$ cat src/rtl/mau_pkg.sv
// mau_pkg: size encodings, FSM states and default memory size shared by mem_access_unit.
package mau_pkg;
  localparam logic [1:0] SZ_BYTE = 2'b00;
  localparam logic [1:0] SZ_HALF = 2'b01;
  localparam logic [1:0] SZ_WORD = 2'b10;
  localparam logic [1:0] SZ_ILL  = 2'b11;
  localparam int unsigned MEM_BYTES_DEF = 256;
  typedef enum logic [2:0] {IDLE, RD, WR_SETUP, WR_PULSE, RESP} state_t;
endpackage

$ cat src/rtl/mau_lane_align.sv
// mau_lane_align: big-endian lane select/extend for loads and lane merge for sub-word stores.
// Only present when MAU_SUBWORD_EN is defined.
`ifdef MAU_SUBWORD_EN
module mau_lane_align
  import mau_pkg::*;
(
  input  logic [31:0] word_i,
  input  logic [1:0]  addr_i,
  input  logic [1:0]  size_i,
  input  logic        signed_i,
  input  logic [15:0] sdata_i,
  output logic [31:0] load_o,
  output logic [31:0] store_o
);
  logic [4:0]  sh;
  logic [31:0] mask;
  logic [15:0] lane;
  always_comb begin
    sh = size_i == SZ_BYTE ? {~addr_i, 3'b000} : size_i == SZ_HALF ? {~addr_i[1], 4'b0000} : 5'd0;
    mask = size_i == SZ_BYTE ? 32'h0000_00FF : size_i == SZ_HALF ? 32'h0000_FFFF : 32'hFFFF_FFFF;
    lane = 16'(word_i >> sh);
    load_o = size_i == SZ_BYTE ? {{24{signed_i & lane[7]}}, lane[7:0]} :
             size_i == SZ_HALF ? {{16{signed_i & lane[15]}}, lane} : word_i;
    store_o = (word_i & ~(mask << sh)) | (({16'h0000, sdata_i} & mask) << sh);
  end
endmodule
`endif

$ cat src/rtl/mem_access_unit.sv
// mem_access_unit: load/store initiator for a big-endian, byte-addressed memory port.
// Define MAU_SUBWORD_EN for byte/halfword accesses; otherwise only word accesses are legal.
module mem_access_unit
  import mau_pkg::*;
#(
  parameter int unsigned MEM_BYTES = MEM_BYTES_DEF
) (
  input  logic        clk,
  input  logic        rst_n,
  input  logic        reqValid,
  output logic        reqReady,
  input  logic        reqWrite,
  input  logic [1:0]  reqSize,
  input  logic        reqSigned,
  input  logic [31:0] reqAddr,
  input  logic [31:0] reqData,
  output logic        respValid,
  input  logic        respReady,
  output logic [31:0] respData,
  output logic        respErr,
  output logic        MemRead,
  output logic        MemWrite,
  output logic [31:0] memAddress,
  output logic [31:0] memWriteData,
  input  logic [31:0] memReadData
);
  state_t      state_q, state_d;
  logic [31:0] addr_q, addr_d, wdata_q, wdata_d, rdata_q, rdata_d;
  logic        err_q, err_d, req_err, rd_to_wr;
  logic [31:0] rd_val, merged;
`ifdef MAU_SUBWORD_EN
  logic [1:0]  lane_q, lane_d, size_q, size_d;
  logic        sgn_q, sgn_d, write_q, write_d;
  logic [15:0] sdata_q, sdata_d;
  mau_lane_align u_align (
    .word_i  (memReadData),
    .addr_i  (lane_q),
    .size_i  (size_q),
    .signed_i(sgn_q),
    .sdata_i (sdata_q),
    .load_o  (rd_val),
    .store_o (merged)
  );
  assign rd_to_wr = write_q;
  assign req_err  = reqSize == SZ_ILL || (reqSize == SZ_HALF && reqAddr[0]) ||
                    (reqSize == SZ_WORD && reqAddr[1:0] != 2'b00) || reqAddr >= 32'(MEM_BYTES);
`else
  logic unused_sgn;
  assign unused_sgn = reqSigned;
  assign rd_val     = memReadData;
  assign merged     = memReadData;
  assign rd_to_wr   = 1'b0;
  assign req_err    = reqSize != SZ_WORD || reqAddr[1:0] != 2'b00 || reqAddr >= 32'(MEM_BYTES);
`endif
  assign memAddress   = addr_q;
  assign memWriteData = wdata_q;
  assign respData     = rdata_q;
  assign respErr      = err_q;
  always_comb begin
    state_d = state_q;
    addr_d  = addr_q;
    wdata_d = wdata_q;
    rdata_d = rdata_q;
    err_d   = err_q;
`ifdef MAU_SUBWORD_EN
    lane_d  = lane_q;
    size_d  = size_q;
    sgn_d   = sgn_q;
    write_d = write_q;
    sdata_d = sdata_q;
`endif
    case (state_q)
      IDLE: if (reqValid) begin
`ifdef MAU_SUBWORD_EN
        lane_d  = reqAddr[1:0];
        size_d  = reqSize;
        sgn_d   = reqSigned;
        write_d = reqWrite;
        sdata_d = reqData[15:0];
`endif
        err_d   = req_err;
        rdata_d = '0;
        if (req_err) state_d = RESP;
        else begin
          addr_d = {reqAddr[31:2], 2'b00};
          // word stores skip the read; everything else reads the word first
          if (reqWrite && reqSize == SZ_WORD) begin
            wdata_d = reqData;
            state_d = WR_SETUP;
          end else state_d = RD;
        end
      end
      RD: if (rd_to_wr) begin
        wdata_d = merged;
        state_d = WR_SETUP;
      end else begin
        rdata_d = rd_val;
        state_d = RESP;
      end
      WR_SETUP: state_d = WR_PULSE;
      WR_PULSE: state_d = RESP;
      RESP:     state_d = respReady ? IDLE : RESP;
      default:  state_d = IDLE;
    endcase
  end
  always_ff @(posedge clk or negedge rst_n) begin
    if (!rst_n) begin
      state_q   <= IDLE;
      addr_q    <= '0;
      wdata_q   <= '0;
      rdata_q   <= '0;
      err_q     <= 1'b0;
      reqReady  <= 1'b1;
      respValid <= 1'b0;
      MemRead   <= 1'b0;
      MemWrite  <= 1'b0;
`ifdef MAU_SUBWORD_EN
      lane_q    <= '0;
      size_q    <= '0;
      sgn_q     <= 1'b0;
      write_q   <= 1'b0;
      sdata_q   <= '0;
`endif
    end else begin
      state_q   <= state_d;
      addr_q    <= addr_d;
      wdata_q   <= wdata_d;
      rdata_q   <= rdata_d;
      err_q     <= err_d;
      reqReady  <= state_d == IDLE;
      respValid <= state_d == RESP;
      MemRead   <= state_d == RD;
      MemWrite  <= state_d == WR_PULSE;
`ifdef MAU_SUBWORD_EN
      lane_q    <= lane_d;
      size_q    <= size_d;
      sgn_q     <= sgn_d;
      write_q   <= write_d;
      sdata_q   <= sdata_d;
`endif
    end
  end
endmodule

$ cat config.mk
export PLATFORM = ihp-sg13g2
export DESIGN_NAME = mem_access_unit
export DESIGN_NICKNAME = d
export VERILOG_FILES = /design/src/rtl/mau_pkg.sv /design/src/rtl/mau_lane_align.sv /design/src/rtl/mem_access_unit.sv
export SDC_FILE = /design/constraint.sdc
export NUM_CORES = 1
export LEC_CHECK = 0
export BUFFER_PORTS_ARGS = -buffer_cell sg13g2_buf_4
export CAP_MARGIN = 25
export CORE_ASPECT_RATIO = 1.75
export CORE_MARGIN = 17
export CORE_UTILIZATION = 30
export DETAILED_ROUTE_END_ITERATION = 6
export PLACE_DENSITY_LB_ADDON = 0.3
export SYNTH_ARGS = -nofsm -noshare
export SYNTH_HDL_FRONTEND = slang
export SYNTH_SLANG_ARGS = --single-unit
$ cat constraint.sdc
create_clock -name clk -period 1.7 [get_ports clk]
set_clock_uncertainty 0.15 [all_clocks]
set_input_delay 0.085 -clock clk [delete_from_list [all_inputs] [get_ports clk]]
set_output_delay 0.085 -clock clk [all_outputs]
set_load 0.01 [all_outputs]
### Word-level counts from Yosys, hierarchy flattened

Index checks and enable logic that the tools add are counted.

| operators by class | value |
|---|---|
| magnitude comparators | 1 |
| equal/unequal tests | 10 |
| muxes and demuxes | 7 |
| bitwise gates (word level) | 1 |
| reductions and logical operators | 12 |

Operator list:

| operator | count |
|---|---|
| $pmux W32 S2 | 1 |
| $ge A32 B9 Y1 const B | 1 |
| $mux W32 | 1 |
| $pmux W3 S4 | 1 |
| $eq A3 B2 Y1 const B | 3 |
| $mux W3 | 3 |
| $eq A3 B1 Y1 const B | 2 |
| $eq A3 B3 Y1 const B | 2 |
| $logic_not A3 Y1 | 2 |
| $ne A2 B2 Y1 const B | 2 |
| $reduce_and A2 Y1 | 2 |
| $reduce_and A4 Y1 | 1 |
| $reduce_bool A2 Y1 | 2 |
| $reduce_and A3 Y1 | 1 |
| $eq A2 B2 Y1 const B | 1 |
| $logic_or A1 B1 Y1 | 2 |
| $mux W2 | 1 |
| $reduce_or A2 Y1 | 1 |
| $logic_and A1 B1 Y1 | 1 |
| $not A1 Y1 | 1 |

| word-level totals | value |
|---|---|
| flip-flop bits (word level) | 102 |
| word-level logic and storage cells | 40 |

### Logic depth before layout (Yosys ltp)

Gate-level depths: netlist of the first run.

| depth | value |
|---|---|
| depth in word-level cells | 7 |
| gate-level depth with buffers | 7 |
| depth with buffers taken out | 5 |

### Worst setup path before layout of the first run

OpenSTA, ideal clock, no wires.

| timing | value |
|---|---|
| path kind | register to register |
| from | reg, netlist name respValid |
| to | reg wdata_q[0] (netlist: memWriteData[0]) |
| setup time | 0.122 ns |
| data arrival time | 1.198 ns |
| path slack | 0.230 ns |
| stages on the path, launching flop included | 8 |
| buffers on the path | 2 |
| cell sequence | dfrbpq_1 -> nor2_1 -> nand3b_1 -> nor4_2 -> and2_1 -> buf_2 -> buf_8 -> mux2_1 |

RTL lines:

| item | line | RTL |
|---|---|---|
| end signal, assigned | mem_access_unit.sv:127 | `wdata_q <= wdata_d;` |
| end, declared | mem_access_unit.sv:28 | `logic [31:0] addr_q, addr_d, wdata_q, wdata_d, rdata_q, rdata_d;` |

### Worst setup path in the final report of the first run

| timing | value |
|---|---|
| from | in reqAddr[14] |
| to | reg wdata_q[18] (netlist: memWriteData[18]) |

| on the way | value |
|---|---|
| word-level cells in the longest chain between the ends | 4 |

RTL lines:

| item | line | RTL |
|---|---|---|
| start, declared | mem_access_unit.sv:15 | `input logic [31:0] reqAddr,` |
| $ge A32 B9 Y1 | mem_access_unit.sv:53 | `assign req_err = reqSize != SZ_WORD \|\| reqAddr[1:0] != 2'b00 \|\| reqAddr >= 32'(MEM_BYTES);` |
| $logic_or A1 B1 Y1 | mem_access_unit.sv:53 |  |
| $not A1 Y1 (no line) | - |  |
| $reduce_and A4 Y1 (no line) | - |  |

Every way passes these cells.
A chain may end at the register's enable or synchronous reset.

==> metrics.cfg, run 1 <==
[run_status]
outcome=finished, violations left
violations=max-fanout violations

[global_routing]
grt_use_total_pct=7.21
first_global_vias=3635
overflow=0
grt_first_pass_wirelength_um=27600
grt_max_degree=17
antenna_found_initial=0

[synthesis]
synth.area.top_cells=dfrbpq_1, mux2_1, a22oi_1
netlist_area_mm2=0.00689
avgSynthCellArea_um2=24.5
synth_area_leader_cell=dfrbpq_1
ys_types=21
ys_warn_count=1
synth_flop_cell=dfrbpq_1
synth_top_area_share_pct=71.8
seq_area_frac_synth_pct=71.8
syn_inst=281
synth-seq-cells=101

[setup_path]
cp.arrival_ps=1610
critPathKind=in2reg
start_kind=input port
path_max_fanout=8
end_kind=flip-flop
cp.required_ps=1720

[clock_tree]
clock-sinks=101
cts_inserted_buffers=17
cts-root-buf=buf_8
clock_path_buffers=2
h-tree-depth=4
cts.clk_slew.worst_paths_ps=30
cts_tree=built
post_cts_resized=0
clk_latency_ps=300

[sta]
worst_hold_slack_ps=15.2
slew_headroom_pct=86.8
finalSetupViolations=0
slew_viol_final=0
tightestPinTransition_ps=331
hold_viol=0
min_period_over_period_pct=93.2
fmax_mhz=631
drv_fanout=1
final.setup.tns_ps=0
fin_crit_ps=1580

[job]
maxCapViolCount=0

[place]
io_buffers=201
gp_congestion=0.580
post_dp_cell_area_mm2=0.00997
hpwl_um=14200

[die]
die_area_mm2=0.0348
placementRows=52
taps=0
start_util_pct=30.7
core_mm2=0.0225
die_w_um=149
fp.dieH_um=235
ioPinCount=205

[final_layout]
syn2layout_area_growth_pct=77.0
nFillCells=1155
final_common_cell=buf_4
mostFrequentLayoutCells=buf_4, dfrbpq_1, dlygate4sd3_1, inv_1, mux2_1
fin_nets=716
antenna_cells=0
fin_area_mm2=0.0122
fin_util_pct=54.3
drive_gt1_share_pct=37.4

[detailed_routing]
dr.pass1.iters=4
viasPerCell=5.12
route.detailed.drc=0
antenna_left=0
via_count=3178
drtIter0Drc=99
wl_um=18100
wl_per_cell_um=29.1

[power]
power_w=0.00570
power_density_mw_per_mm2=467
irDropWorstVdd_uv=6430
leakagePower_nw=776

[min_path]
hold_path_class=in2reg

## cells in the mapped netlist (2+ instances only)
master    instances
inv_1            38
nor2_1            3
dfrbpq_1        101
buf_1            11
buf_8             3
a21oi_1           3
nand3_1           3
and2_1            3
nand2_1           2
mux2_1           38
a22oi_1          32
nor4_1            9
nor2b_1          26
nor3_1            2
## timing repair
| action | CTS | global route |
|---|---|---|
| hold buffers | 85 | 0 |
| setup buffers | 0 | 4 |
| hold endpoints to repair | 80 | 0 |
| endpoints found under the setup margin | 0 | 41 |
## registers in the layout, indices dropped and copies added, names as in the netlist
| name | count |
|---|---|
| memWriteData | 32 |
| state_q | 2 |
| MemWrite | 1 |
| reqReady | 1 |
| respErr | 1 |
| memAddress | 30 |
| MemRead | 1 |
| respData | 32 |
| respValid | 1 |
## critical path, stage by stage
cell,delay [ps]
dlygate4sd3_1,370
buf_4,80
nor4_1,180
nand3_1,110
buf_2,110
nor4_2,110
and2_1,150
buf_8,100
buf_2,130
mux2_1,180
## area by class of cell
class                           instances  area (um^2)  area share [%]
Multi-Input combinational cell        126         1570            12.9
Inverter                               38          207            1.70
Tie cell                                2         14.5           0.119
Timing Repair Buffer                  326         4650            38.1
Clock buffer                           17          749            6.14
Clock inverter                         11         59.9           0.491
Sequential cell                       101         4950            40.6
## metal layers
layer,vias up,track usage [%],routed length (um)
Metal4,0,0,103
Metal2,1448,18.4,10000
Metal5,-,0,0
Metal1,1712,-,-
Metal3,18,11.1,7980
## kinds of logic after synthesis
family          count (synthesis)  synth area share [%]
mux                            38                  10.0
compound gates                 36                  5.56
flops                         101                  71.8
simple gates                   52                  7.21
other cells                     1                 0.105
buf+inv                        53                  5.32
## per-stage QoR
step           setup WS (ps)  instances
5_1_grt                -20.0        621
3_3_place_gp             162        504
2_1_floorplan            230        282
3_5_place_dp             117        504
4_1_cts                  102        617
6_report                 116        621
## final timing paths
path / startpoint / end / slack (ps) / depth (start not counted)
worst max-delay path: reqAddr[14] / memWriteData[18] / 120 / 10
worst min-delay path: reqSize[0] / MemRead / 20 / 4
worst max register to register: state_q[0] / memWriteData[18] / 130 / 7
worst min register to register: memAddress[14] / memAddress[14] / 120 / 1
max in group asynchronous: rst_n / MemWrite / 650 / 4
min in group asynchronous: rst_n / memWriteData[15] / 230 / 2
## power breakdown
part | switching [W] | internal, W
registers | 0.00000294 | 0.00322
clock network | 0.000706 | 0.00143
logic | 0.000104 | 0.000237
total | 0.000813 | 0.00488
Power figures use the tool's default switching activity.
==> run 2, diff against run 1 <==
CTS_BUF_LIST = sg13g2_buf_16   (was unset)
==> run 2 against run 1 <==
  * The run still ends with max-fanout violations unresolved
  * Wire length shrank 0.37%
  * Register-to-register slack barely moved
  * Final cell count fell by 0.81%
  * Global-route usage fell by 0.060 points
  * Count of clock-buffer cells in the layout unchanged
  * Sequential power about the same
  * Critical path depth unchanged
  * Via count fell by 1.0%
  * Flip-flop and latch count did not move
  * Worst hold slack worse by 8.3 ps
  * Critical endpoint unchanged
  * Largest cell class unchanged
  * Largest power group unchanged
==> metrics.cfg, run 2 (same netlist as run 1, synthesis figures left out) <==
[run_status]
outcome=finished, violations left
violations=max-fanout violations

[power]
swShare_pct=14.1  ; -0.16 points
p_sw_w=0.000808  ; -0.62%
irDropWorstVdd_uv=8460  ; +32%
seq_power_share_pct=56.3  ; -0.3 points
power_w=0.00573  ; +0.53%
internal-power_w=0.00492  ; +0.72%
power_density_mw_per_mm2=471  ; +0.93%
p_clk_share_pct=37.8  ; +0.3 points
leakagePower_nw=777  ; +0.20%
p_comb_share_pct=5.9  ; about the same

[place]
io_buffers=201  ; unchanged
dpl.cell_count=504  ; unchanged
gp_congestion=0.580  ; unchanged
post_dp_cell_area_mm2=0.00997  ; unchanged
hpwl_um=14200  ; unchanged

[global_routing]
first_global_vias=3600  ; -0.96%
overflow=0  ; unchanged
grt_first_pass_wirelength_um=27400  ; -0.78%
antenna_found_initial=0  ; unchanged
grt_use_total_pct=7.15  ; -0.060 points
grt_max_degree=17  ; unchanged

[die]
start_util_pct=30.7  ; unchanged
core_mm2=0.0225  ; unchanged
fp.dieH_um=235  ; unchanged
die_area_mm2=0.0348  ; unchanged
taps=0  ; unchanged
ioPinCount=205  ; unchanged
die_w_um=149  ; unchanged
placementRows=52  ; unchanged

[sta]
hold_viol=0  ; unchanged
tightestPinTransition_ps=330  ; -0.779 ps
fmax_mhz=618  ; -2.1%
finalSetupViolations=0  ; unchanged
slew_viol_final=0  ; unchanged
drv_fanout=1  ; unchanged
min_period_over_period_pct=95.2  ; +2.0 points
fin_crit_ps=1620  ; +33.5 ps
slew_headroom_pct=86.8  ; about the same
final.setup.tns_ps=0  ; unchanged

[detailed_routing]
antenna_left=0  ; unchanged
route.detailed.drc=0  ; unchanged
wl_um=18000  ; -0.37%
wl_per_cell_um=29.3  ; +0.44%
dr.pass1.iters=3  ; -1
drtIter0Drc=97  ; -2.0%
via_count=3145  ; -1.0%
viasPerCell=5.11  ; -0.24%

[final_layout]
fin_nets=711  ; -0.70%
antenna_cells=0  ; unchanged
final_common_cell=buf_4
fin_area_mm2=0.0122  ; -0.40%
fin_util_pct=54.1  ; -0.22 points
fin_cells=616  ; -0.81%
syn2layout_area_growth_pct=76.3
drive_gt1_share_pct=37.8  ; +0.47 points
mostFrequentLayoutCells=buf_4, dfrbpq_1, dlygate4sd3_1, inv_1, mux2_1

[clock_tree]
h-tree-depth=4  ; unchanged
cts.clk_slew.worst_paths_ps=30  ; about the same
clock-sinks=101  ; unchanged
cts_inserted_buffers=17  ; unchanged
cts-root-buf=buf_16
clk_latency_ps=210  ; -90 ps
cts_tree=built
clock_path_buffers=2  ; unchanged

[setup_path]
critPathKind=in2reg
path_max_fanout=8  ; unchanged
end_kind=flip-flop
cp.arrival_ps=1560  ; -50 ps
start_kind=input port
cp.required_ps=1640  ; -80 ps

[min_path]
hold_path_class=in2reg

[job]
maxCapViolCount=0  ; unchanged

-- run 2: power by group through the flow --
| stage | combinational [W] | clock, W | sequential, W |
|---|---|---|---|
| final | 0.000338 | 0.00216 | 0.00322 |
| after global routing | 0.000362 | 0.00229 | 0.00322 |
| after CTS | 0.000336 | 0.00221 | 0.00322 |
| after detailed placement | 0.000216 | 0 | 0.00325 |
| after global placement | 0.000211 | 0 | 0.00325 |
| after floorplan | 0.0000278 | 0 | 0.00325 |
-- run 2: critical path, stage by stage --
cell,delay (ps)
dlygate4sd3_1,370
buf_4,80
nor4_1,150
nand3_1,110
buf_2,100
nor4_2,110
and2_1,150
buf_8,90
buf_2,130
mux2_1,190
-- run 2: layout make-up --
| type | instances | area (um^2) |
|---|---|---|
| Clock inverter | 11 | 59.9 |
| Clock buffer | 17 | 771 |
| Tie cell | 2 | 14.5 |
| Multi-Input combinational cell | 126 | 1580 |
| Inverter | 38 | 207 |
| Sequential cell | 101 | 4950 |
| Timing Repair Buffer | 321 | 4570 |
| Fill cell | 1160 | 10300 |
-- run 2: final timing paths --
| kind | start | to | slack (ps) | depth (start not counted) |
|---|---|---|---|---|
| max in group asynchronous | rst_n | respData[25] | 560 | 4 |
| max | reqAddr[11] | memWriteData[18] | 80 | 10 |
| max reg2reg | state_q[0] | memWriteData[18] | 140 | 7 |
| min reg2reg | memAddress[14] | memAddress[14] | 120 | 1 |
| min | reqWrite | MemRead | 7 | 3 |
| min in group asynchronous | rst_n | memWriteData[15] | 310 | 2 |
-- run 2: repair_timing --
item,in CTS,in global routing
hold buffers,80,0
resized for setup,0,1
endpoints found under the hold margin,77,0
setup buffers,0,4
setup endpoints to repair,0,47
-- run 2: metal layers --
metal	global-route usage [%]	wire length, um	up-vias	part of all wire, %
Metal2	18.2	10000	1425	56
Metal3	11.1	7940	18	44
Metal4	0	66	0	0.37
Metal1	-	-	1702	-
Metal5	0	0	-	0
-- run 2: per-stage QoR --
step                      hold WS, ps  setup slack, ps
final                            6.95             82.4
after global routing             23.6            -16.6
after CTS                        16.1             97.4
after detailed placement          120              117
after global placement            118              162
after floorplan                  32.0              230
==> run 3, diff against run 2 <==
CTS_BUF_LIST = sg13g2_buf_4   (was sg13g2_buf_16)
==> run 3 against run 2 <==
  * The run still ends with max-fanout violations unresolved
  * Worst hold slack improved by 8.7 ps
  * Setup slack better by 50 ps
  * Via count barely moved
  * Register-to-register slack hardly changed
  * Final cell count unchanged
  * First-iteration DRC count grew 21%
  * Fmax increased by 3.2%
  * Count of clock-buffer cells in the layout is the same
  * Flip-flop and latch count is the same
  * Global-route usage barely moved
==> metrics.cfg, run 3 (same netlist as run 1, synthesis figures left out) <==
[run_status]
outcome=finished, violations left
violations=max-fanout violations

[setup_path]
r2r-end=memWriteData[18]
r2r_slack_ps=130  ; about the same
crit_family=simple AND/OR/NAND/NOR gates
r2r_cells=7  ; unchanged
end_kind=flip-flop
slowest_delay_ps=230  ; -140 ps
cp.arrival_ps=1590  ; +30 ps
start_kind=flip-flop
path_max_fanout=8  ; unchanged
cp.required_ps=1730  ; +90 ps
critPathKind=reg2reg
reg2reg_from=state_q[0]
crit_path_cell_trace=nor2_1 > nand3b_1 > nor4_2 > and2_1 > buf_8 > buf_2 > mux2_1
path_buf_inv=2  ; -3
cp_slowest_cell=dfrbpq_1

[global_routing]
gr-usage-metal4_pct=0  ; unchanged
antenna_found_initial=0  ; unchanged
grt_max_degree=17  ; unchanged
grt_busiest_layer=Metal2
first_global_vias=3628  ; +0.78%
grt_use_total_pct=7.17  ; +0.017 points
grt_first_pass_wirelength_um=27300  ; -0.47%
grt.metal3_usage_pct=11.2  ; +0.082 points
overflow=0  ; unchanged
metal2_usage_pct=18.2  ; -0.026 points

[clock_tree]
cts.clk_slew.worst_paths_ps=50  ; +20 ps
h-tree-depth=4  ; unchanged
cts-root-buf=buf_4
cts_tree=built
clock-sinks=101  ; unchanged
clock_path_buffers=2  ; unchanged
cts_inserted_buffers=17  ; unchanged
clk_latency_ps=290  ; +80 ps

[die]
start_util_pct=30.7  ; unchanged
placementRows=52  ; unchanged
ioPinCount=205  ; unchanged
core_mm2=0.0225  ; unchanged
taps=0  ; unchanged
die_w_um=149  ; unchanged
fp.dieH_um=235  ; unchanged
die_area_mm2=0.0348  ; unchanged

[detailed_routing]
antenna_left=0  ; unchanged
viasPerCell=5.11  ; about the same
dr.pass1.iters=3  ; unchanged
via_count=3148  ; +0.095%
wl_um=17900  ; -0.54%
drtIter0Drc=117  ; +21%
route.detailed.drc=0  ; unchanged
wl_per_cell_um=29.1  ; -0.54%

[sta]
final.setup.tns_ps=0  ; unchanged
hold_viol=0  ; unchanged
fmax_mhz=638  ; +3.2%
slew_headroom_pct=86.6  ; -0.22 points
finalSetupViolations=0  ; unchanged
tightestPinTransition_ps=336  ; +5.53 ps
fin_crit_ps=1570  ; -49.8 ps
fin_ws_ps=132  ; +49.8 ps
drv_fanout=1  ; unchanged
slew_viol_final=0  ; unchanged
min_period_over_period_pct=92.2  ; -2.9 points

[place]
pre_cts_ws_ps=117  ; unchanged
gp_congestion=0.580  ; unchanged
io_buffers=201  ; unchanged
hpwl_um=14200  ; unchanged

[min_path]
hold_path_class=in2reg
holdPathStages=4  ; +1
min_from=reqSize[0]
min_to=MemRead

[power]
p_sw_w=0.000624  ; -23%
p_comb_share_pct=7.6  ; +1.7 points
leakagePower_nw=791  ; +1.8%
swShare_pct=14.0  ; -0.060 points
internal-power_w=0.00382  ; -22%
p_clk_share_pct=20.3  ; -17 points
power_density_mw_per_mm2=382  ; -19%
seq_power_share_pct=72.1  ; +16 points
irDropWorstVdd_uv=4650  ; -45%

[final_layout]
fin_nets=711  ; unchanged
mostFrequentLayoutCells=buf_4, dfrbpq_1, dlygate4sd3_1, inv_1, mux2_1
antenna_cells=0  ; unchanged
drive_gt1_share_pct=37.7  ; -0.16 points
final_common_cell=buf_4
syn2layout_area_growth_pct=68.9

[job]
maxCapViolCount=0  ; unchanged

## run 3: cell count changes in the layout (fill, tap and decap cells not counted)
cell and change:
buf_16 -17, dlygate4sd3_1 +2, buf_2 -1, buf_1 -1, buf_4 +17
## run 3: worst max path at each step
stage	cells after the start	to	slack, ps	from
finish	7	memWriteData[18]	130	state_q[0]
global route	7	memWriteData[10]	-0.5	respValid
CTS	7	memWriteData[18]	90	state_q[0]
detailed placement	7	memWriteData[10]	120	state_q[0]
global placement	8	memWriteData[10]	160	reqAddr[29]
floorplan	7	memWriteData[0]	230	respValid
## run 3: per-layer routing
layer	wire length, um	vias to the layer above	share of wire, %
Metal2	10000	1441	56
Metal1	-	1703	-
Metal3	7920	4	44
Metal4	15	0	0.084
Metal5	0	-	0
## run 3: timing repair
action / 4_1_cts / 5_1_grt
setup endpoints to repair: 0 / 33
endpoints found under the hold margin: 81 / 0
hold buffers: 82 / 0
gates resized for setup: 0 / 1
setup buffers: 0 / 2
## run 3: through the flow
step	area, um^2	cells	total power (W)	hold WS, ps	utilization (%)
finish	11600	616	0.00444	15.6	51.9
detailed placement	9970	504	0.00347	120	44.4
CTS	11600	614	0.00448	14.1	51.7
global route	11600	616	0.00458	12.3	51.9
floorplan	6900	282	0.00328	32.0	-
global placement	9970	504	0.00346	118	44.4
## run 3: cell type report
class / count / area, um^2
repair buffers: 321 / 4580
clock inverters: 11 / 59.9
tie cells: 2 / 14.5
multi-input cells: 126 / 1580
clock buffers: 17 / 247
flip-flops and latches: 101 / 4950
fillers: 1203 / 10800
inverters: 38 / 207
## run 3: power groups by stage
stage | clock (W) | combinational [W] | sequential, W
after floorplan | 0 | 0.0000278 | 0.00325
after CTS | 0.000946 | 0.000335 | 0.00320
after global placement | 0 | 0.000211 | 0.00325
after global routing | 0.00102 | 0.000361 | 0.00320
after detailed placement | 0 | 0.000216 | 0.00325
final | 0.000903 | 0.000337 | 0.00320
## run 3: worst register-to-register path: stages, from the launching register on
cell	delay, ps
dfrbpq_1	230
nor2_1	140
nand3b_1	180
nor4_2	190
and2_1	150
buf_8	100
buf_2	130
mux2_1	190
